This design was run with a modified .lib file in place of the original IHP SG13G2 PDK's. Gate delays, capacitances and power were changed (see the excerpt below), so these are not the results of the original IHP SG13G2. The PDK's .lef, .gds and wire RC files are unchanged.

**src/rtl/obi_sbr_pkg.sv**
```systemverilog
// obi_sbr_pkg: response type, constants and decode helper shared by obi_subordinate
package obi_sbr_pkg;
  // Sized for the widest supported data bus; narrower instances leave the top bits at zero.
  localparam int MAX_DW = 64;
  localparam logic [7:0] ERR_CNT_MAX = 8'hFF;
  typedef struct packed {
    logic [MAX_DW-1:0] rdata;
    logic err;
  } rsp_t;
  function automatic int word_off_bits(input int dw);
    return $clog2(dw / 8);
  endfunction
endpackage

```
**src/rtl/obi_sbr_rsp_fifo.sv**
```systemverilog
// obi_sbr_rsp_fifo: in-order synchronous response FIFO with wrapping pointers
module obi_sbr_rsp_fifo
  import obi_sbr_pkg::*;
#(
  parameter int DEPTH = 2,
  localparam int CW = $clog2(DEPTH + 1)
) (
  input  logic          clk_i,
  input  logic          rst_i,
  input  logic          push_i,
  input  logic          pop_i,
  input  rsp_t          data_i,
  output rsp_t          data_o,
  output logic          full_o,
  output logic          empty_o,
  output logic [CW-1:0] count_o
);
  localparam int PW = DEPTH > 1 ? $clog2(DEPTH) : 1;
  rsp_t mem_q [DEPTH];
  logic [PW-1:0] wptr_q, rptr_q;
  logic [CW-1:0] count_q;
  function automatic logic [PW-1:0] nxt(input logic [PW-1:0] p);
    return p == PW'(DEPTH - 1) ? '0 : p + PW'(1);
  endfunction
  always_ff @(posedge clk_i) begin
    if (rst_i) begin
      wptr_q  <= '0;
      rptr_q  <= '0;
      count_q <= '0;
    end else begin
      if (push_i) begin
        mem_q[wptr_q] <= data_i;
        wptr_q <= nxt(wptr_q);
      end
      if (pop_i) rptr_q <= nxt(rptr_q);
      count_q <= count_q + CW'(push_i) - CW'(pop_i);
    end
  end
  assign data_o  = mem_q[rptr_q];
  assign full_o  = count_q == CW'(DEPTH);
  assign empty_o = count_q == '0;
  assign count_o = count_q;
endmodule

```
**src/rtl/obi_subordinate.sv**
```systemverilog
// obi_subordinate: OBI v1 responder with byte-enable word memory, decode errors and queued responses
module obi_subordinate
  import obi_sbr_pkg::*;
#(
  parameter int ADDR_WIDTH = 32,
  parameter int DATA_WIDTH = 32,
  parameter int NUM_WORDS = 16,
  parameter logic [ADDR_WIDTH-1:0] BASE_ADDR = '0,
  parameter int RSP_DEPTH = 2
) (
  input  logic                    clk_i,
  input  logic                    rst_i,
  input  logic                    obi_req_i,
  output logic                    obi_gnt_o,
  input  logic [ADDR_WIDTH-1:0]   obi_addr_i,
  input  logic                    obi_we_i,
  input  logic [DATA_WIDTH/8-1:0] obi_be_i,
  input  logic [DATA_WIDTH-1:0]   obi_wdata_i,
  output logic                    obi_rvalid_o,
  input  logic                    obi_rready_i,
  output logic [DATA_WIDTH-1:0]   obi_rdata_o,
  output logic                    obi_err_o,
  output logic [7:0]              err_cnt_o
);
  localparam int OFF = word_off_bits(DATA_WIDTH);
  localparam int IW = $clog2(NUM_WORDS);
  localparam int NB = DATA_WIDTH / 8;
  localparam int CW = $clog2(RSP_DEPTH + 1);
  logic [DATA_WIDTH-1:0] mem_q [NUM_WORDS];
  logic [7:0] err_cnt_q;
  logic [IW-1:0] idx;
  logic [CW-1:0] rsp_cnt;
  logic err, accept, empty, full;
  rsp_t push_rsp, head;
  logic unused_rsp;
  // BASE_ADDR is aligned to the memory span, so range check is an upper-bit compare.
  assign idx = obi_addr_i[OFF +: IW];
  assign err = (obi_addr_i[ADDR_WIDTH-1:OFF+IW] != BASE_ADDR[ADDR_WIDTH-1:OFF+IW])
             || (obi_addr_i[OFF-1:0] != '0);
  assign obi_gnt_o = rsp_cnt < CW'(RSP_DEPTH);
  assign accept = obi_req_i & obi_gnt_o;
  assign push_rsp = '{rdata: (err || obi_we_i) ? '0 : MAX_DW'(mem_q[idx]), err: err};
  always_ff @(posedge clk_i) begin
    if (rst_i) begin
      mem_q <= '{default: '0};
      err_cnt_q <= '0;
    end else if (accept) begin
      if (err) err_cnt_q <= err_cnt_q == ERR_CNT_MAX ? err_cnt_q : err_cnt_q + 8'd1;
      else if (obi_we_i)
        for (int b = 0; b < NB; b++)
          if (obi_be_i[b]) mem_q[idx][8*b +: 8] <= obi_wdata_i[8*b +: 8];
    end
  end
  obi_sbr_rsp_fifo #(.DEPTH(RSP_DEPTH)) u_fifo (
    .clk_i  (clk_i),
    .rst_i  (rst_i),
    .push_i (accept),
    .pop_i  (obi_rvalid_o & obi_rready_i),
    .data_i (push_rsp),
    .data_o (head),
    .full_o (full),
    .empty_o(empty),
    .count_o(rsp_cnt)
  );
  assign obi_rvalid_o = !empty;
  assign obi_rdata_o  = empty ? '0 : head.rdata[DATA_WIDTH-1:0];
  assign obi_err_o    = !empty & head.err;
  assign err_cnt_o    = err_cnt_q;
  assign unused_rsp   = ^{head, full};
endmodule
```
**config.mk**
```make
export PLATFORM = ihp-sg13g2
export DESIGN_NAME = obi_subordinate
export DESIGN_NICKNAME = d
export VERILOG_FILES = /design/src/rtl/obi_sbr_pkg.sv /design/src/rtl/obi_sbr_rsp_fifo.sv /design/src/rtl/obi_subordinate.sv
export SDC_FILE = /design/constraint.sdc
export NUM_CORES = 1
export LEC_CHECK = 0
export BUFFER_PORTS_ARGS = -buffer_cell sg13g2_buf_2
export CAP_MARGIN = 10
export CORE_UTILIZATION = 52
export DETAILED_ROUTE_END_ITERATION = 10
export LIB_FILES = /design/modified/sg13g2_stdcell_typ_1p20V_25C.lib
export PLACE_DENSITY = 0.71
export SLEW_MARGIN = 25
export SYNTH_ARGS = -nofsm -noshare
export SYNTH_HDL_FRONTEND = slang
export SYNTH_SLANG_ARGS = --single-unit
export TNS_END_PERCENT = 30
```
**constraint.sdc**
```tcl
create_clock -name clk_i -period 4.3 [get_ports clk_i]
set_input_delay 0.43 -clock clk_i [delete_from_list [all_inputs] [get_ports clk_i]]
set_output_delay 0.43 -clock clk_i [all_outputs]
set_load 0.05 [all_outputs]
```
**ihp-sg13g2_excerpts/config.mk**
```make
# From ihp-sg13g2/config.mk (excerpt)
# A value set with ?= is a default, which the design's own settings replace.
export DONT_USE_CELLS += \
sg13g2_lgcp_1 \
sg13g2_sighold \
sg13g2_slgcp_1 \
sg13g2_dfrbp_2
export CORE_MARGIN ?= 17.5
export PLACE_DENSITY ?= 0.65
export MIN_ROUTING_LAYER    ?= Metal2
export MAX_ROUTING_LAYER    ?= Metal5
```
**ihp-sg13g2_excerpts/tech.lef**
```lef
# From ihp-sg13g2/lef/sg13g2_tech.lef (excerpt)
LAYER Metal1
  TYPE ROUTING ;
  DIRECTION HORIZONTAL ;
  PITCH 0.42 ;
  WIDTH 0.16 ;
END Metal1
LAYER Metal2
  TYPE ROUTING ;
  DIRECTION VERTICAL ;
  PITCH 0.48 ;
  WIDTH 0.20 ;
END Metal2
LAYER Metal3
  TYPE ROUTING ;
  DIRECTION HORIZONTAL ;
  PITCH 0.42 ;
  WIDTH 0.20 ;
END Metal3
LAYER Metal4
  TYPE ROUTING ;
  DIRECTION VERTICAL ;
  PITCH 0.48 ;
  WIDTH 0.20 ;
END Metal4
LAYER Metal5
  TYPE ROUTING ;
  DIRECTION HORIZONTAL ;
  PITCH 0.42 ;
  WIDTH 0.20 ;
END Metal5
# From ihp-sg13g2/lef/sg13g2_stdcell.lef (excerpt)
SITE CoreSite
  CLASS CORE ;
  SIZE 0.48 BY 3.78 ;
END CoreSite
```
**ihp-sg13g2_excerpts/setRC.tcl**
```tcl
# From ihp-sg13g2/setRC.tcl (excerpt)
# kohm/um and pF/um, for estimates until the routed wires are extracted.
set_layer_rc -layer Metal2 -resistance 2.53519E-03 -capacitance 1.69121E-04
set_layer_rc -layer Metal3 -resistance 1.54329E-03 -capacitance 1.82832E-04
set_layer_rc -layer Metal4 -resistance 6.31424E-04 -capacitance 1.66454E-04
set_layer_rc -layer Metal5 -resistance 6.84051E-04 -capacitance 8.57431E-05
set_wire_rc -signal -resistance 2.07259E-03 -capacitance 1.73072E-04
set_wire_rc -clock -resistance 2.48603E-03 -capacitance 1.44812E-04
```
**ihp-sg13g2_excerpts/modified/cells.lib**
```liberty
/* modified .lib (not the original values) */
/* An excerpt, not the whole library; the values are the modified ones that the flow read. It holds,
   for a selection of cell families, the type with the most total area after synthesis (run 1). It
   also covers part of the worst setup path after layout (run 1). Some of that path's arcs have
   their delay table, with only the index points near the path's slews and loads. Where several
   tables fit an arc's edges, the slowest sets its delay; tables that set no delay on this path are
   left out. Further tables are examples, with their first few index points only. Everything else is
   left out. */
/* /design/modified/sg13g2_stdcell_typ_1p20V_25C.lib (modified) */
library (sg13g2_stdcell_typ_1p20V_25C) {
  delay_model : table_lookup;
  capacitive_load_unit (1,pf);
  leakage_power_unit : "1pW";
  time_unit : "1ns";
  voltage_unit : "1V";
  nom_voltage : 1.2;
  power_lut_template (POWER_7x7ds1) {
    variable_1 : input_transition_time;
    variable_2 : total_output_net_capacitance;
  }
  lu_table_template (TIMING_DELAY_7x7ds1) {
    variable_1 : input_net_transition;
    variable_2 : total_output_net_capacitance;
  }
  power_lut_template (passive_POWER_7x1ds1) {
    variable_1 : input_transition_time;
  }
  cell (sg13g2_a21oi_1) {
    area : 9.072;
    pin (Y) {
      direction : "output";
      function : "!((A1*A2)+B1)";
      timing () {
        related_pin : "B1";
        timing_sense : negative_unate;
        timing_type : combinational;
        when : "(A1 * !A2)";
        cell_fall (TIMING_DELAY_7x7ds1) {
          index_1 ("0.174, 0.3294, 0.6408");
          index_2 ("0.001, 0.0234, 0.039");
          values ( \
            "0.0701094, 0.195324, 0.251102", \
            "0.0889101, 0.260513, 0.331955", \
            "0.113775, 0.356087, 0.453562" \
          );
        }
      }
    }
    pin (A1) {
      direction : "input";
      capacitance : 0.00274267;
      rise_capacitance : 0.00271719;
      fall_capacitance : 0.00276815;
    }
    pin (A2) {
      direction : "input";
      capacitance : 0.00277504;
      rise_capacitance : 0.0028172;
      fall_capacitance : 0.00273288;
    }
    pin (B1) {
      direction : "input";
      capacitance : 0.00261924;
      rise_capacitance : 0.00268341;
      fall_capacitance : 0.00255509;
    }
  }
  cell (sg13g2_a21oi_2) {
    area : 14.5152;
    cell_leakage_power : 322.814;
    pin (Y) {
      direction : "output";
      function : "!((A1*A2)+B1)";
    }
    pin (A1) {
      direction : "input";
      capacitance : 0.00528987;
      rise_capacitance : 0.00523988;
      fall_capacitance : 0.00533984;
    }
    pin (A2) {
      direction : "input";
      capacitance : 0.00553305;
      rise_capacitance : 0.00561594;
      fall_capacitance : 0.00545017;
    }
    pin (B1) {
      direction : "input";
      capacitance : 0.0051325;
      rise_capacitance : 0.0052613;
      fall_capacitance : 0.00500369;
    }
  }
  cell (sg13g2_and2_1) {
    area : 9.072;
    cell_leakage_power : 167.884;
    pin (X) {
      direction : "output";
      function : "(A*B)";
      timing () {
        related_pin : "A";
        timing_sense : positive_unate;
        timing_type : combinational;
        cell_rise (TIMING_DELAY_7x7ds1) {
          index_1 ("0.0186, 0.0966, 0.174");
          index_2 ("0.001, 0.0234, 0.039");
          values ( \
            "0.0967943, 0.19722, 0.261026", \
            "0.143791, 0.245638, 0.309333", \
            "0.174632, 0.277685, 0.34171" \
          );
        }
      }
    }
    pin (A) {
      direction : "input";
      capacitance : 0.0022883;
      rise_capacitance : 0.00228993;
      fall_capacitance : 0.00228667;
    }
    pin (B) {
      direction : "input";
      capacitance : 0.00228251;
      rise_capacitance : 0.00233055;
      fall_capacitance : 0.00223447;
    }
  }
  cell (sg13g2_buf_1) {
    area : 7.2576;
    pin (X) {
      direction : "output";
      function : "A";
      timing () {
        related_pin : "A";
        timing_sense : positive_unate;
        timing_type : combinational;
        cell_rise (TIMING_DELAY_7x7ds1) {
          index_1 ("0.174, 0.3294, 0.6408, 1.263");
          index_2 ("0.0234, 0.039, 0.0648, 0.108");
          values ( \
            "0.239091, 0.30008, 0.400791, 0.569033", \
            "0.283786, 0.34466, 0.444916, 0.612961", \
            "0.348611, 0.408964, 0.509092, 0.676512", \
            "0.441241, 0.501484, 0.600813, 0.76846" \
          );
        }
      }
    }
    pin (A) {
      direction : "input";
      capacitance : 0.002535;
      rise_capacitance : 0.00256786;
      fall_capacitance : 0.00250214;
    }
  }
  cell (sg13g2_buf_2) {
    area : 9.072;
    pin (X) {
      direction : "output";
      function : "A";
      timing () {
        related_pin : "A";
        timing_sense : positive_unate;
        timing_type : combinational;
        cell_fall (TIMING_DELAY_7x7ds1) {
          index_1 ("0.0186, 0.0966");
          index_2 ("0.001, 0.0468, 0.078");
          values ( \
            "0.0854668, 0.171595, 0.220788", \
            "0.13626, 0.224209, 0.273521" \
          );
        }
      }
    }
    pin (A) {
      direction : "input";
      capacitance : 0.00293357;
      rise_capacitance : 0.00298256;
      fall_capacitance : 0.00288458;
    }
  }
  cell (sg13g2_buf_8) {
    area : 23.5872;
    cell_leakage_power : 838.155;
    pin (X) {
      direction : "output";
      function : "A";
    }
    pin (A) {
      direction : "input";
      capacitance : 0.00959367;
      rise_capacitance : 0.00975391;
      fall_capacitance : 0.00943345;
    }
  }
  cell (sg13g2_dfrbpq_1) {
    area : 48.9888;
    cell_leakage_power : 1138.45;
    pin (Q) {
      direction : "output";
      function : "IQ";
      timing () {
        related_pin : "CLK";
        timing_sense : non_unate;
        timing_type : rising_edge;
        cell_fall (TIMING_DELAY_7x7ds1) {
          index_1 ("0.0186, 0.0966");
          index_2 ("0.0234, 0.039");
          values ( \
            "0.286492, 0.333911", \
            "0.338189, 0.385796" \
          );
        }
      }
    }
    pin (CLK) {
      direction : "input";
      capacitance : 0.00321283;
      rise_capacitance : 0.00344445;
      fall_capacitance : 0.00294261;
      internal_power () {
        rise_power (passive_POWER_7x1ds1) {
          index_1 ("0.0186, 0.0966");
          values ( \
            "0.00983165, 0.00948784" \
          );
        }
      }
    }
    pin (D) {
      direction : "input";
      capacitance : 0.00164676;
      rise_capacitance : 0.00163505;
      fall_capacitance : 0.00165848;
    }
    pin (RESET_B) {
      direction : "input";
      capacitance : 0.00590053;
      rise_capacitance : 0.00591204;
      fall_capacitance : 0.00589092;
    }
    ff (IQ,IQN) {
      clear : "RESET_B'";
      clocked_on : "CLK";
      next_state : "D";
    }
  }
  cell (sg13g2_inv_1) {
    area : 5.4432;
    cell_leakage_power : 84.4243;
    pin (Y) {
      direction : "output";
      function : "!(A)";
      timing () {
        related_pin : "A";
        timing_sense : negative_unate;
        timing_type : combinational;
        cell_rise (TIMING_DELAY_7x7ds1) {
          index_1 ("0.0186, 0.0966, 0.174");
          index_2 ("0.001, 0.0234");
          values ( \
            "0.0242663, 0.100178", \
            "0.0470034, 0.150307", \
            "0.058362, 0.190015" \
          );
        }
      }
    }
    pin (A) {
      direction : "input";
      capacitance : 0.00369901;
      rise_capacitance : 0.00376577;
      fall_capacitance : 0.00363227;
    }
  }
  cell (sg13g2_mux4_1) {
    area : 38.1024;
    cell_leakage_power : 818.356;
    pin (X) {
      direction : "output";
      function : "(A0*(!S0*!S1))+(A1*(S0*!S1))+(A2*(!S0*S1))+(A3*(S0*S1))";
      timing () {
        related_pin : "A0";
        timing_sense : positive_unate;
        timing_type : combinational;
        cell_rise (TIMING_DELAY_7x7ds1) {
          index_1 ("0.0186, 0.0966, 0.174");
          index_2 ("0.001, 0.0234, 0.039");
          values ( \
            "0.213114, 0.336621, 0.40632", \
            "0.264191, 0.387908, 0.457633", \
            "0.306905, 0.43209, 0.501848" \
          );
        }
      }
      internal_power () {
        related_pin : "S1";
        rise_power (POWER_7x7ds1) {
          index_1 ("0.0186, 0.0966, 0.174");
          index_2 ("0.001, 0.0234");
          values ( \
            "0.00877503, 0.00912809", \
            "0.00912125, 0.00954888", \
            "0.00944215, 0.00976559" \
          );
        }
      }
    }
    pin (A0) {
      direction : "input";
      capacitance : 0.00258763;
      rise_capacitance : 0.00262807;
      fall_capacitance : 0.0025472;
    }
    pin (A1) {
      direction : "input";
      capacitance : 0.00256656;
      rise_capacitance : 0.00260451;
      fall_capacitance : 0.00252861;
    }
    pin (A2) {
      direction : "input";
      capacitance : 0.00258638;
      rise_capacitance : 0.0026252;
      fall_capacitance : 0.00254755;
    }
    pin (A3) {
      direction : "input";
      capacitance : 0.00264381;
      rise_capacitance : 0.00268155;
      fall_capacitance : 0.00260606;
    }
    pin (S0) {
      direction : "input";
      capacitance : 0.00767137;
      rise_capacitance : 0.00914251;
      fall_capacitance : 0.00620022;
    }
    pin (S1) {
      direction : "input";
      capacitance : 0.00466679;
      rise_capacitance : 0.00471817;
      fall_capacitance : 0.0046154;
    }
  }
  cell (sg13g2_nand2_1) {
    area : 7.2576;
    cell_leakage_power : 158.429;
    pin (Y) {
      direction : "output";
      function : "!(A*B)";
      timing () {
        related_pin : "A";
        timing_sense : negative_unate;
        timing_type : combinational;
        cell_rise (TIMING_DELAY_7x7ds1) {
          index_1 ("0.0186, 0.0966");
          index_2 ("0.001, 0.0234");
          values ( \
            "0.0399837, 0.152874", \
            "0.0769219, 0.227943" \
          );
        }
      }
      internal_power () {
        related_pin : "B";
        rise_power (POWER_7x7ds1) {
          index_1 ("0.0186, 0.0966, 0.174");
          index_2 ("0.001, 0.0234");
          values ( \
            "0.00174552, 0.00187754", \
            "0.00160901, 0.00175573", \
            "0.00171311, 0.00170054" \
          );
        }
      }
    }
    pin (A) {
      direction : "input";
      capacitance : 0.00259734;
      rise_capacitance : 0.00263488;
      fall_capacitance : 0.0025598;
    }
    pin (B) {
      direction : "input";
      capacitance : 0.00268031;
      rise_capacitance : 0.00278643;
      fall_capacitance : 0.00257418;
    }
  }
  cell (sg13g2_nor2_1) {
    area : 7.2576;
    cell_leakage_power : 88.7281;
    pin (Y) {
      direction : "output";
      function : "!(A+B)";
      timing () {
        related_pin : "A";
        timing_sense : negative_unate;
        timing_type : combinational;
        cell_rise (TIMING_DELAY_7x7ds1) {
          index_1 ("0.0966, 0.174");
          index_2 ("0.039, 0.0648");
          values ( \
            "0.532359, 0.801656", \
            "0.583591, 0.853064" \
          );
        }
      }
    }
    pin (A) {
      direction : "input";
      capacitance : 0.00370963;
      rise_capacitance : 0.00367486;
      fall_capacitance : 0.0037444;
    }
    pin (B) {
      direction : "input";
      capacitance : 0.00356125;
      rise_capacitance : 0.00365118;
      fall_capacitance : 0.00347131;
    }
  }
  cell (sg13g2_o21ai_1) {
    area : 9.072;
    cell_leakage_power : 222.886;
    pin (Y) {
      direction : "output";
      function : "!((A1+A2)*B1)";
      timing () {
        related_pin : "A1";
        timing_sense : negative_unate;
        timing_type : combinational;
        cell_rise (TIMING_DELAY_7x7ds1) {
          index_1 ("0.0186, 0.0966");
          index_2 ("0.001, 0.0234");
          values ( \
            "0.0715204, 0.239281", \
            "0.102023, 0.273954" \
          );
        }
      }
    }
    pin (A1) {
      direction : "input";
      capacitance : 0.00384357;
      rise_capacitance : 0.00394917;
      fall_capacitance : 0.00373797;
    }
    pin (A2) {
      direction : "input";
      capacitance : 0.00380828;
      rise_capacitance : 0.0040214;
      fall_capacitance : 0.00359517;
    }
    pin (B1) {
      direction : "input";
      capacitance : 0.00365898;
      rise_capacitance : 0.00376157;
      fall_capacitance : 0.00355639;
    }
  }
  cell (sg13g2_or3_1) {
    area : 12.7008;
    cell_leakage_power : 186.542;
    pin (X) {
      direction : "output";
      function : "(A+B+C)";
      timing () {
        related_pin : "A";
        timing_sense : positive_unate;
        timing_type : combinational;
        cell_rise (TIMING_DELAY_7x7ds1) {
          index_1 ("0.0186, 0.0966");
          index_2 ("0.001, 0.0234");
          values ( \
            "0.122012, 0.249852", \
            "0.199285, 0.327872" \
          );
        }
      }
    }
    pin (A) {
      direction : "input";
      capacitance : 0.00303525;
      rise_capacitance : 0.00304763;
      fall_capacitance : 0.00302288;
    }
    pin (B) {
      direction : "input";
      capacitance : 0.00295733;
      rise_capacitance : 0.00300032;
      fall_capacitance : 0.00291433;
    }
    pin (C) {
      direction : "input";
      capacitance : 0.0028116;
      rise_capacitance : 0.00292429;
      fall_capacitance : 0.00269893;
    }
  }
  cell (sg13g2_tiehi) {
    area : 7.2576;
    cell_leakage_power : 98.7124;
    pin (L_HI) {
      direction : "output";
      function : "1";
    }
  }
  cell (sg13g2_xnor2_1) {
    area : 14.5152;
    cell_leakage_power : 321.366;
    pin (Y) {
      direction : "output";
      function : "!(A^B)";
      timing () {
        related_pin : "A";
        timing_sense : non_unate;
        timing_type : combinational;
        cell_rise (TIMING_DELAY_7x7ds1) {
          index_1 ("0.0186, 0.0966");
          index_2 ("0.001, 0.0234");
          values ( \
            "0.0826821, 0.283351", \
            "0.124545, 0.332246" \
          );
        }
      }
    }
    pin (A) {
      direction : "input";
      capacitance : 0.00607153;
      rise_capacitance : 0.00610738;
      fall_capacitance : 0.00603569;
    }
    pin (B) {
      direction : "input";
      capacitance : 0.00549537;
      rise_capacitance : 0.00551838;
      fall_capacitance : 0.00547237;
    }
  }
}
```
(results with the modified .lib)
# Word-level counts from Yosys, hierarchy flattened
# Memories as Yosys holds them, arrays and structs flattened. A register that Yosys moved wholly into a read port is not among the register bits.
# Cells that the tools add are included.
# word_totals
elab_cells	85
regBits	524
output_inout_bits	43
ram_bits	66
n_memories	1
# classes
mux	40
n_bitwise	6
add_sub_neg	5
n_reduce_logical	9
order_cmp	3
eq_ne	1
# memory_table
name	depth	width	rd	rd_ports_with_merged_regs	wr	line_no	source
u_fifo.mem_q	2	33	1	1	1	obi_sbr_rsp_fifo.sv:19	rsp_t mem_q [DEPTH];
# op_table
cell	count
two-way mux 512 bit	16
bitwise mux 512 bit	4
demux 32 bit (select 4 bit)	4
two-way mux 32 bit	5
binary-select mux 32 bit (select 4 bit)	1
nonzero test 26 bit	1
two-way mux 24 bit	1
two-way mux 16 bit	1
adder 8 x 1 -> 8 bit (second input constant)	1
equality test 8 bit (second input constant)	1
two-way mux 8 bit	1
two-way mux 1 bit	7
AND reduction 3 bit	2
greater-or-equal comparator 5 bit (second input constant)	1
< comparator 5 x 1 -> 1 bit (second input constant)	1
NOT 4 -> 5 bit	1
AND 1 bit	3
adder 1 bit (second input constant)	2
adder 2 x 1 -> 2 bit	1
zero test 2 bit	1
logical OR 1 bit	2
< comparator 2 bit (second input constant)	1
NOT 1 bit	2
nonzero test 2 bit	1
other kinds (3)	3

# Depth between registers and ports, before layout
# Gate-level depths: netlist (run 1).
# depth
word_depth	25
depth_mapped	10
ltp_nobuf	5

# Modules after synthesis
# A second synthesis (run 1) with hierarchy kept.
# hier_totals
hier_cells	3251
hier_area_um2	60344.5
# by_module_without_submodules
mod	area_per_inst_um2	cells_per_inst	n_inst
obi_subordinate	49579.7	2877	1
obi_sbr_rsp_fifo	10764.8	374	1

# Worst setup path after synthesis (run 1)
# Ideal clock, no wire load.
# synth_path
path_type	input port to flip-flop
from	input port obi_addr_i[31]
to	register mem_q[408] (netlist bit)
path_stages	9
required_ns	4.116
t_arrival_ns	2.144
n_path_buf	4
setup_time_ns	0.184
slack_ns	1.972
cell_sequence	nor4_2 -> and4_1 -> buf_8 -> and3_2 -> buf_8 -> buf_16 -> buf_16 -> nand3_1 -> a21oi_2
# synth_between
elab_chain_len	4
# synth_rtl
item	line_no	source
start, declared	obi_subordinate.sv:15	input logic [ADDR_WIDTH-1:0] obi_addr_i,
nonzero test 26 bit	obi_subordinate.sv:38	assign err = (obi_addr_i[ADDR_WIDTH-1:OFF+IW] != BASE_ADDR[ADDR_WIDTH-1:OFF+IW])
logical OR 1 bit	obi_subordinate.sv:39	|| (obi_addr_i[OFF-1:0] != '0);
NOT 1 bit (no source line)	--	
AND reduction 3 bit (no source line)	--	
end signal, assigned by index	obi_subordinate.sv:51	if (obi_be_i[b]) mem_q[idx][8*b +: 8] <= obi_wdata_i[8*b +: 8];
end, declared	obi_subordinate.sv:29	logic [DATA_WIDTH-1:0] mem_q [NUM_WORDS];
# Every way passes these cells.
# A chain may end at the register's enable or synchronous reset.

# Final worst setup path (run 1)
# layout_path
from	register u_fifo.count_q[1], in the netlist u_fifo.count_o[1]
to	output port obi_rdata_o[29]
# layout_between
elab_chain_len	2
# layout_rtl
item	line_no	source
start, declared	obi_sbr_rsp_fifo.sv:21	logic [CW-1:0] count_q;
start signal, assigned	obi_sbr_rsp_fifo.sv:36	count_q <= count_q + CW'(push_i) - CW'(pop_i);
zero test 2 bit	obi_sbr_rsp_fifo.sv:41	assign empty_o = count_q == '0;
two-way mux 32 bit	obi_subordinate.sv:66	assign obi_rdata_o = empty ? '0 : head.rdata[DATA_WIDTH-1:0];
end, declared	obi_subordinate.sv:21	output logic [DATA_WIDTH-1:0] obi_rdata_o,
# Every way passes these cells.

# Use of the excerpt's cells after synthesis (run 1)
# synth_cell_usage
lib_cell	count	area_um2
dfrbpq_1	591	28952.4
mux4_1	128	4877.1
nand2_1	629	4565.0
a21oi_2	254	3686.9
a21oi_1	299	2712.5
buf_8	96	2264.4
buf_1	124	899.9
buf_2	91	825.6
o21ai_1	65	589.7
and2_1	38	344.7
nor2_1	19	137.9
inv_1	7	38.1
xnor2_1	2	29.0
or3_1	2	25.4
tiehi	1	7.3
other types (20)	829	9978.6
total	3175	59934.5

# Worst setup path after layout (run 1), arc by arc
# Extracted parasitics: loads include the wires, and delays are computed at the effective capacitance, not at the whole load.
# layout_path_start
path_type	flip-flop to output port
launch_clk_at_ns	0.5292
# layout_path_arcs
lib_cell	pins	edge_in_out	wire_delay_in_ns	input_transition_ns	fanout	output_load_pF	arc_delay_ns
dfrbpq_1	CLK -> Q	rise -> fall	0.0000	0.0366	5	0.0272	0.3099
nor2_1	A -> Y	fall -> rise	0.0003	0.1220	8	0.0628	0.7964
buf_1	A -> X	rise -> rise	0.0019	0.9431	8	0.0406	0.4596
buf_1	A -> X	rise -> rise	0.0010	0.2455	6	0.0300	0.2852
a21oi_1	B1 -> Y	rise -> fall	0.0004	0.1811	1	0.0082	0.1120
buf_2	A -> X	fall -> fall	0.0001	0.0936	1	0.0522	0.2302
# layout_capture
t_arrival_ns	2.7267
required_ns	3.8700
slack_ns	1.1433

(results with the modified .lib)
==> results of run 1 <==
[kinds of logic (layout without fill, tap and decap cells)]
| family | after synthesis | in the layout | synth area share [%] |
|---|---|---|---|
| buffers and inverters | 429 | 733 | 11.8 |
| other | 1 | 591 | 0.0121 |
| flip-flops | 591 | 591 | 48.3 |
| AND/OR/NAND/NOR | 1331 | 1331 | 18.6 |
| multiplexers | 133 | 133 | 8.29 |
| AO/OA/AOI/OAI | 687 | 687 | 12.9 |
| XOR/XNOR | 3 | 3 | 0.0727 |
[routing by layer]
layer	wire length, microns	global-route usage, %	vias to the layer above
Metal5	168	0.0265	-
Metal3	60000	19.6	784
Metal4	5630	0.437	15
Metal2	63300	27.7	11892
Metal1	-	-	12950
[worst paths after layout]
path,slack [ps],endpoint,from
setup / recovery,1140,obi_rdata_o[29],u_fifo.count_o[1]
hold / removal,190,mem_q[22],obi_wdata_i[22]
setup reg to reg,1260,mem_q[381],u_fifo.count_o[1]
hold reg to reg,410,u_fifo.mem_q[1][12],u_fifo.mem_q[1][12]
[Yosys cell counts]
master / number / area share [%]
nand2_1: 629 / 7.6
dfrbpq_1: 591 / 48
nand3_1: 501 / 7.6
a21oi_1: 299 / 4.5
a21oi_2: 254 / 6.2
mux4_1: 128 / 8.1
buf_1: 124 / 1.5
buf_8: 96 / 3.8
buf_2: 91 / 1.4
o21ai_1: 65 / 0.98
a22oi_1: 64 / 1.2
buf_4: 64 / 1.5
nand4_1: 64 / 1.2
buf_16: 47 / 3.6
nand2b_1: 39 / 0.59
and2_1: 38 / 0.58
nor2_1: 19 / 0.23
and4_1: 8 / 0.19
inv_1: 7 / 0.064
nor2b_1: 7 / 0.11
nor4_1: 7 / 0.13
mux2_1: 5 / 0.15
nor3_1: 5 / 0.076
and3_2: 4 / 0.085
a21o_1: 3 / 0.064
nand2_2: 3 / 0.054
a221oi_1: 2 / 0.048
and3_1: 2 / 0.042
or3_1: 2 / 0.042
xnor2_1: 2 / 0.048
nor2_2: 1 / 0.018
nor2b_2: 1 / 0.021
nor4_2: 1 / 0.036
tiehi: 1 / 0.012
xor2_1: 1 / 0.024
[critical path, cell delays in order, from the launching register on]
cell and delay [ps]:
dfrbpq_1 310, nor2_1 800, buf_1 460, buf_1 290, a21oi_1 110, buf_2 230
[power groups by stage]
stage,registers (uW),logic [uW],clock network [uW]
2_1_floorplan,6690,457,0
3_3_place_gp,6690,551,0
3_5_place_dp,6690,552,0
4_1_cts,6610,554,5470
5_1_grt,6610,608,5680
6_report,6610,568,5460
[area by class of cell]
class                      count  area (sq um)
clock buffer                  97          4400
clock inverter                 1          5.44
fill                        5923         47600
inverter                       7          38.1
multi-input combinational   2154         23900
sequential                   591         29000
tie                          591          4290
timing repair buffer         628          4800
[through the flow]
step / util [%] / instances / worst slack (ps) / hold WS, ps
after floorplan: - / 3765 / 1970 / 377
after global placement: 54.4 / 3971 / 850 / 395
after detailed placement: 54.4 / 3971 / 761 / 399
after CTS: 58.2 / 4069 / 1070 / 119
after global routing: 58.2 / 4069 / 904 / 19.6
final: 58.2 / 4069 / 1140 / 190
[sequential cells by signal, summed over array words and instances, names as in the netlist, named ones only]
signal / count
err_cnt_o: 8
u_fifo.mem_q: 66
u_fifo.rptr_q: 1
u_fifo.count_o: 2
mem_q: 512
u_fifo.wptr_q: 1
==> results.md, run 1 <==
- Fin nets: 4137
- Hold violation count in the final report: 0
- Setup Fix Bufs, Post-CTS: 0
- Largest net degree at the start of global routing: 17
- Yosys Warn Count: 1
- Sw Pwr: approximately 2200 uW
- Placed wire-length estimate: 96300 microns
- Max-fanout violation count: 1
- CTS tree: built
- Initial antenna violation count: 0
- Hold Path Class: primary input to register
- Buffers on Ports: 115
- Slew margin rel.: 46.8%
- Global route total overflow: 0
- CP endpoint kind: output port
- Crit path required time: just under 4000 ps
- Clock Power Share: 43.2%
- MaxCap Viol Count: 0
- Num CTS Buffers: 91
- Vias: 25641
- #FFs+latches synth: 591
- Worst skew pair latency: 540 ps
- Post-route DRC: 0
- Post-route cell area: 66400 sq um
- PwrDens: 191 nW/um^2
- Ratio of cells with drive above 1 in the final layout: 12.0%
- FF-to-FF path depth: 7
- CTS clk-pin slew, worst paths: 40 ps
- Synth Instances: roughly 3200
- Most common cell after layout, fill and taps aside: nand2_1
- Comb power frac: approximately 4.5%
- Violated checks: fanout limit
- Syn Area/Cell: 18.9 sq um
- I/O Pins: between 100 and 150
- Vias in the first global route: 26292
- Int Pwr: 10400 uW
- Die area: 140000 sq um
- ANT cells: 0
- Critical Path AT: 2730 ps
- CTS max path bufs: 3
- Tap cell count: 0
- Via/cell ratio: 6.30
- Hold Path Depth: 3
- Register area share after synthesis: 48.3%
- Startpoint types: register
- Synthesized cell area: 59900 sq um
- VDD IR-drop max: 6.55 mV
- Die height: roughly 370 microns
- Synthesis-to-layout area growth: 10.7%
- Setup_tns: 0 ps
- Final Power: 12600 uW
- Fin crit share: 73.4%
- Dpl cell area: 62000 sq um
- Max H-tree Level: 4
- Post-CTS resize count: 0
- RSZ-0062 raised after global routing: no
- DRT Pass-1 Iters: 5
- Placer Congestion: 0.519
- DRT Wirelength: roughly 130000 microns
- Standard-cell row count: 89
- DRT iter0 DRCs: ~1400
- GRT Total Usage: 11.8%
- Tmin final: 3160 ps
- Die Wd: 375 microns
- Initial core utilization: 52.6%
- Clock Skew: ~34 ps
- Fin. max-slew vios: 0
- DR WL/cell: 31.7 microns
- Status: complete, but fails checks
- Antenna Violating Nets Remaining: 0
- Flop pwr share: a little over half
- First-pass GRT wire length: 194000 microns
- Hold-fix buffers at CTS: 0
- Crit path kind: register to output port
- Final setup viols: 0
- Placeable Area: 114000 sq um
- Clock sink count: 591
- Library cells used by synthesis: 35
- Crit-path max FO: 8
- Switching part of the total: 17.5%
- Commonest cells after routing, fill and taps aside: nand2_1 (629), dfrbpq_1 (591), tiehi (591), buf_1 (502), nand3_1 (501)
- Root Driver: buf_16
- Pleak: roughly 5.7 uW
- Fmax: 317 MHz
- Tightest Pin Transition: between 1000 and 1500 ps
Power figures use the tool's default switching activity.
==> inputs of run 2 (changes only) <==
--- a/config.mk
+++ b/config.mk
@@ -10,7 +10,7 @@
 export CORE_UTILIZATION = 52
 export DETAILED_ROUTE_END_ITERATION = 10
 export LIB_FILES = /design/modified/sg13g2_stdcell_typ_1p20V_25C.lib
-export PLACE_DENSITY = 0.71
+export PLACE_DENSITY = 0.74
 export SLEW_MARGIN = 25
 export SYNTH_ARGS = -nofsm -noshare
 export SYNTH_HDL_FRONTEND = slang
==> constraint.sdc (replaced) <==
create_clock -name clk_i -period 2.7 [get_ports clk_i]
set_input_delay 0.27 -clock clk_i [delete_from_list [all_inputs] [get_ports clk_i]]
set_output_delay 0.27 -clock clk_i [all_outputs]
set_load 0.05 [all_outputs]
(results with the modified .lib)
==> run 2 against run 1 <==
Net effect: the run still ends with fanout limit unresolved; first-iteration DRC count up 7.0%; sequential cell count unchanged; cell count increased by 1.5%; utilization is 1.0 points higher; sequential power rose by 59%; highest routed layer unchanged; combinational power is 62% higher; sequential share of layout area shrank 0.76 points; worst hold slack worse by 120 ps; clock skew shrank 16 ps; cell area grew 1.8%.
==> results.md, run 2 (synthesis results as in run 1) <==
- Hold violation count in the final report: 0
- Pleak: around 5.6 uW
- CTS tree: built
- Flop pwr share: 52.3%
- Startpoint types: register
- DR WL/cell: 31.2 microns
- DRT iter0 DRCs: 1500
- Sw Pwr: ~3500 uW
- Metal4 Track Usage GR: 0.321%
- Int Pwr: around 17000 uW
- Tap cell count: 0
- Buffers on Ports: 115
- Final setup viols: 0
- CP endpoint kind: register
- Hold slack final: 67.0 ps
- Die area: between 100000 and 150000 sq um
- DRT Pass-1 Iters: 5
- Tightest Pin Transition: 834 ps
- Post-route DRC: 0
- First-pass GRT wire length: 195000 microns
- Metal3 wire len: 60000 microns
- Commonest cells after routing, fill and taps aside: nand2_1 (629), dfrbpq_1 (591), tiehi (591), nand3_1 (501), buf_1 (428)
- Crit-path most repeated cell: buf_1
- Ratio of cells with drive above 1 in the final layout: between 10% and 20%
- Clock Power Share: 43.1%
- Final Power: 20100 uW
- Fmax: 396 MHz
- CP max stage cell: and4_2
- GR peak layer: Metal2
- Switching part of the total: 17.3%
- Vias: roughly 26000
- Violated checks: fanout limit
- Critical Path Max Stage Delay: 430 ps
- Slew margin rel.: 66.7%
- Die Wd: around 370 microns
- Status: complete, but fails checks
- Vias in the first global route: approximately 26000
- Final Util: 59.2%
- Critical Path AT: between 2000 and 3000 ps
- Root Driver: buf_16
- Max H-tree Level: 4
- Fin. max-slew vios: 0
- Standard-cell row count: 89
- I/O Pins: between 100 and 150
- Clock sink count: 591
- Placed wire-length estimate: 95400 microns
- Placer Congestion: around 0.52
- Clock Skew: ~18 ps
- Most common cell after layout, fill and taps aside: nand2_1
- Via/cell ratio: between 6 and 7
- Max-fanout violation count: 1
- Fin nets: 4197
- Crit-path max FO: 7
- Routed length on Metal2: 63100 microns
- Metal4 wire length: slightly above 5000 microns
- DRT Wirelength: 129000 microns
- GRT Total Usage: a little under an eighth
- Worst skew pair latency: 530 ps
- Crit path kind: register to register
- Crit path required time: between 3000 and 4000 ps
- Metal3 capacity usage during global routing: 19.7%
- CTS max path bufs: 3
- Metal2 Resource Use GR: 27.6%
- Num CTS Buffers: roughly 90
- Placeable Area: 114000 sq um
- Critical path cell sequence: nor2b_2 -> and4_2 -> and3_2 -> buf_1 -> buf_2 -> buf_1 -> nand3_1 -> a21oi_2
- Global route total overflow: 0
- Initial core utilization: 52.6%
- PwrDens: 298 nW/um^2
- CTS clk-pin slew, worst paths: 40 ps
- Comb power frac: 4.6%
- Initial antenna violation count: 0
- Number of flip-flops in the largest register: 512
- Largest net degree at the start of global routing: 17
- ANT cells: 0
- VDD IR-drop max: 16.3 mV
- Hold Path Class: primary input to register
- Antenna Violating Nets Remaining: 0
- Synthesis-to-layout area growth: 12.7%
- Largest reg by FF count: mem_q
- Tmin final: roughly 2500 ps
- Die height: ~370 microns
- MaxCap Viol Count: 0
- Fin crit share: 93.6%
run 2: cell types whose count changed in the layout (fill, tap and decap cells not counted):
cell / delta
buf_4: +14
buf_2: +91
buf_1: -74
and4_2: +3
dlygate4sd3_1: +4
buf_8: +24
buf_16: +1
and4_1: -3
run 2: per-stage QoR:
stage | setup slack [ps] | TNS [ps] | cell area [sq um] | std cells
after floorplan | 505 | 0 | 64200 | 3765
final | 174 | 0 | 67500 | 4129
after global placement | -81.3 | -5540 | 63000 | 4019
after detailed placement | -151 | -11520 | 63000 | 4021
after global routing | -28.0 | -42.3 | 67500 | 4129
after CTS | 33.0 | 0 | 67500 | 4124
run 2: worst paths after layout:
| kind | endpoint | slack [ps] | cells after the start | startpoint |
|---|---|---|---|---|
| worst max register to register | mem_q[246] | 170 | 8 | u_fifo.count_o[1] |
| worst min register to register | u_fifo.mem_q[0][16] | 410 | 2 | u_fifo.mem_q[0][16] |
| worst min-delay path | mem_q[111] | 70 | 3 | obi_wdata_i[15] |
| worst max-delay path | mem_q[246] | 170 | 8 | u_fifo.count_o[1] |
run 2: critical path, delay by kind of cell, from the launching register on:
family / cells / cell delay, ps
and+or+nand+nor: 4 / 1360
buffers and inverters: 3 / 530
DFF: 1 / 310
AOI/OAI and AO/OA: 1 / 150
run 2: final cells by class:
cell class / instances / area, sq um
clock buffer: 97 / 4400
multi-input combinational: 2154 / 23900
inverter: 7 / 38.1
sequential: 591 / 29000
clock inverter: 1 / 5.44
fill: 5817 / 46500
tie: 591 / 4290
timing repair buffer: 688 / 5970
run 2: per-layer routing:
layer   share of wire [%]  vias up
Metal1                  -    13059
Metal2                 49    12093
Metal3                 47      812
Metal4                4.0       19
Metal5               0.22        -
run 2: what timing repair did:
item,CTS,global route
hold endpoints to repair,6,0
hold buffers,4,0
setup buffers,1,5
pin swaps,1,3
endpoints found under the setup margin,1,116
gates resized for setup,0,5
run 2: power by group through the flow:
stage               logic (uW)  clock network [uW]  registers (uW)
floorplan                  728                   0           10700
global placement           888                   0           10700
detailed placement         892                   0           10700
CTS                        899                8690           10500
global route               987                9010           10500
finish                     923                8670           10500
==> inputs of run 3 (changes only) <==
--- a/config.mk
+++ b/config.mk
@@ -7,8 +7,11 @@
 export LEC_CHECK = 0
 export BUFFER_PORTS_ARGS = -buffer_cell sg13g2_buf_2
 export CAP_MARGIN = 10
+export CORE_MARGIN = 25
 export CORE_UTILIZATION = 52
+export CTS_BUF_LIST = sg13g2_buf_4 sg13g2_buf_8
 export DETAILED_ROUTE_END_ITERATION = 10
+export HOLD_SLACK_MARGIN = 0.1
 export LIB_FILES = /design/modified/sg13g2_stdcell_typ_1p20V_25C.lib
 export PLACE_DENSITY = 0.74
 export SLEW_MARGIN = 25
(results with the modified .lib)
==> run 3 against run 2 <==
Net effect: the run still ends with fanout limit unresolved; sequential share of layout area rose by 0.97 points; setup slack got worse by 110 ps; combinational power up 2.3%; clock power is 38% lower; critical path type is now primary input to register.
==> results.md, run 3 (synthesis results as in run 1) <==
- Status: complete, but fails checks
- Violated checks: fanout limit
- Largest net degree at the start of global routing: 17
- Fin. max-slew vios: 0
- PwrDens: 254 nW/um^2
- Clock Skew: 23.8 ps
- Vias in the first global route: ~27000
- Metal4 wire length: ~4800 microns
- MaxCap Viol Count: 0
- Critical Path Max Stage Delay: about 500 ps
- Hold violation count in the final report: 0
- CTS max path bufs: 3
- First-pass GRT wire length: roughly 190000 microns
- Delay-heaviest family, CP: buffers and inverters
- Clock Power Share: 31.9%
- Crit-path max FO: 8
- Post-route DRC: 0
- DRT Pass-1 Iters: 5
- Post-route cell area: 66000 sq um
- Fin nets: 4232
- CTS tree: built
- Clock sink count: roughly 600
- Number of flip-flops in the largest register: 512
- Fmax: 379 MHz
- CP Buf/Inv Count: 7
- Max-fanout violation count: 1
- Fin crit share: a little over nine tenths
- Final worst slack: about 60 ps
- Root Driver: buf_8
- Global route total overflow: 0
- Initial antenna violation count: 0
- Comb power frac: roughly 5.6%
- Tmin final: 2640 ps
- Dpl cell area: 63200 sq um
- Final std cells w/o fill: between 4000 and 5000
- Ratio of cells with drive above 1 in the final layout: between 10% and 20%
- Buffers on Ports: ~120
- Critical path cell sequence: dlygate4sd3_1 -> buf_2 -> nor2b_2 -> buf_8 -> buf_4 -> and4_2 -> and3_2 -> buf_2 -> buf_2 -> buf_2 -> nand3_1 -> a21oi_1
- Max H-tree Level: 4
- Worst skew pair latency: 600 ps
- I/O Pins: 116
- Final setup viols: 0
- Standard-cell row count: between 80 and 90
- Pleak: 5.66 uW
- DR WL/cell: ~30 microns
- Fillers: about 6000
- Crit-path most repeated cell: buf_2
- Crit path kind: primary input to register
- Most common cell after layout, fill and taps aside: nand2_1
- CP max stage cell: dlygate4sd3_1
- Placed wire-length estimate: around 96000 microns
- CTS clk-pin slew, worst paths: 50 ps
- Tightest Pin Transition: approximately 750 ps
- Slew margin rel.: 70.3%
- Crit path required time: 3100 ps
- Die area: 152000 sq um
- Metal3 wire len: between 50000 and 60000 microns
- Commonest cells after routing, fill and taps aside: nand2_1 (629), dfrbpq_1 (591), tiehi (591), nand3_1 (501), buf_1 (421)
- CP endpoint kind: register
- FF-to-FF setup slack: 130 ps
- Die height: just under 400 microns
- VDD IR-drop max: between 8 and 9 mV
- Critical Path AT: 3040 ps
- Antenna Violating Nets Remaining: 0
- Die Wd: 390 microns
- Sw Pwr: between 2000 and 3000 uW
- Setup WS pre-CTS: -904 ps
- Via/cell ratio: 6.19
- Switching part of the total: ~18%
- DRT iter0 DRCs: around 1500
- Final Util: 57.9%
- ANT cells: 0
- Vias: 25758
- DRT Wirelength: 127000 microns
- Startpoint types: primary input
- GRT Total Usage: 10.6%
- Num CTS Buffers: 91
- Tap cell count: 0
- Placer Congestion: 0.547
- Largest reg by FF count: mem_q
- Hold Path Class: primary input to register
- RSZ-0062 raised after global routing: yes
- Synthesis-to-layout area growth: 10.2%
- Int Pwr: 13800 uW
- Routed length on Metal2: between 60000 and 70000 microns
- Flop pwr share: 62.5%
- Initial core utilization: 52.6%
- Placeable Area: 114000 sq um
- Setup_tns: 0 ps
- Placed cells: 4032
-- run 3: cell count changes in the layout (fill, tap and decap cells not counted), moves of 3 or more --
cell,change
buf_8,+103
buf_1,-7
buf_4,+11
dlygate4sd3_1,+23
buf_2,+3
buf_16,-98
-- run 3: path summary, 6_finish.rpt --
path / depth (start not counted) / end / from
worst max register to register: 10 / mem_q[421] / u_fifo.count_o[1]
worst min register to register: 2 / u_fifo.mem_q[1][8] / u_fifo.mem_q[1][8]
worst max-delay path: 12 / mem_q[421] / obi_req_i
worst min-delay path: 4 / u_fifo.count_o[1] / obi_rready_i
-- run 3: worst reg2reg max path, stage by stage (launching register included) --
cell	delay [ps]
dfrbpq_1	330
nor2b_2	170
buf_8	170
buf_4	190
and4_2	360
and3_2	320
buf_2	180
buf_2	130
buf_2	180
nand3_1	190
a21oi_1	160
-- run 3: power by group through the flow --
stage	Combinational, uW	Clock (uW)	Sequential [uW]
after floorplan	728	0	10700
after global placement	885	0	10700
after detailed placement	888	0	10700
after CTS	923	5370	10500
after global routing	1010	5680	10500
final	944	5350	10500
-- run 3: what timing repair did --
item,CTS,global route
endpoints found under the hold margin,64,0
setup buffers,4,3
hold buffers,27,0
endpoints found under the setup margin,58,169
pin swaps,2,9
cloned,0,0
gates resized for setup,4,27
-- run 3: stage by stage --
step	total power (uW)	hold WS, ps
6_report	16800	188
5_1_grt	17200	148
4_1_cts	16800	119
3_5_place_dp	11500	401
3_3_place_gp	11500	394
2_1_floorplan	11400	377
-- run 3: area by class of cell --
type	instances	area (sq um)	area share (%)
Timing Repair Buffer	723	6570	9.95
Tie cell	591	4290	6.49
Multi-Input combinational cell	2154	23900	36.2
Clock inverter	1	5.44	0.00824
Sequential cell	591	29000	43.8
Clock buffer	97	2290	3.46
Inverter	7	38.1	0.0577
-- run 3: layer usage --
metal	part of all wire (%)	vias to the layer above	global-route usage [%]
Metal2	49	11901	24.8
Metal1	-	13141	-
Metal3	47	711	18.0
Metal4	3.8	5	0.243
Metal5	0.058	-	0
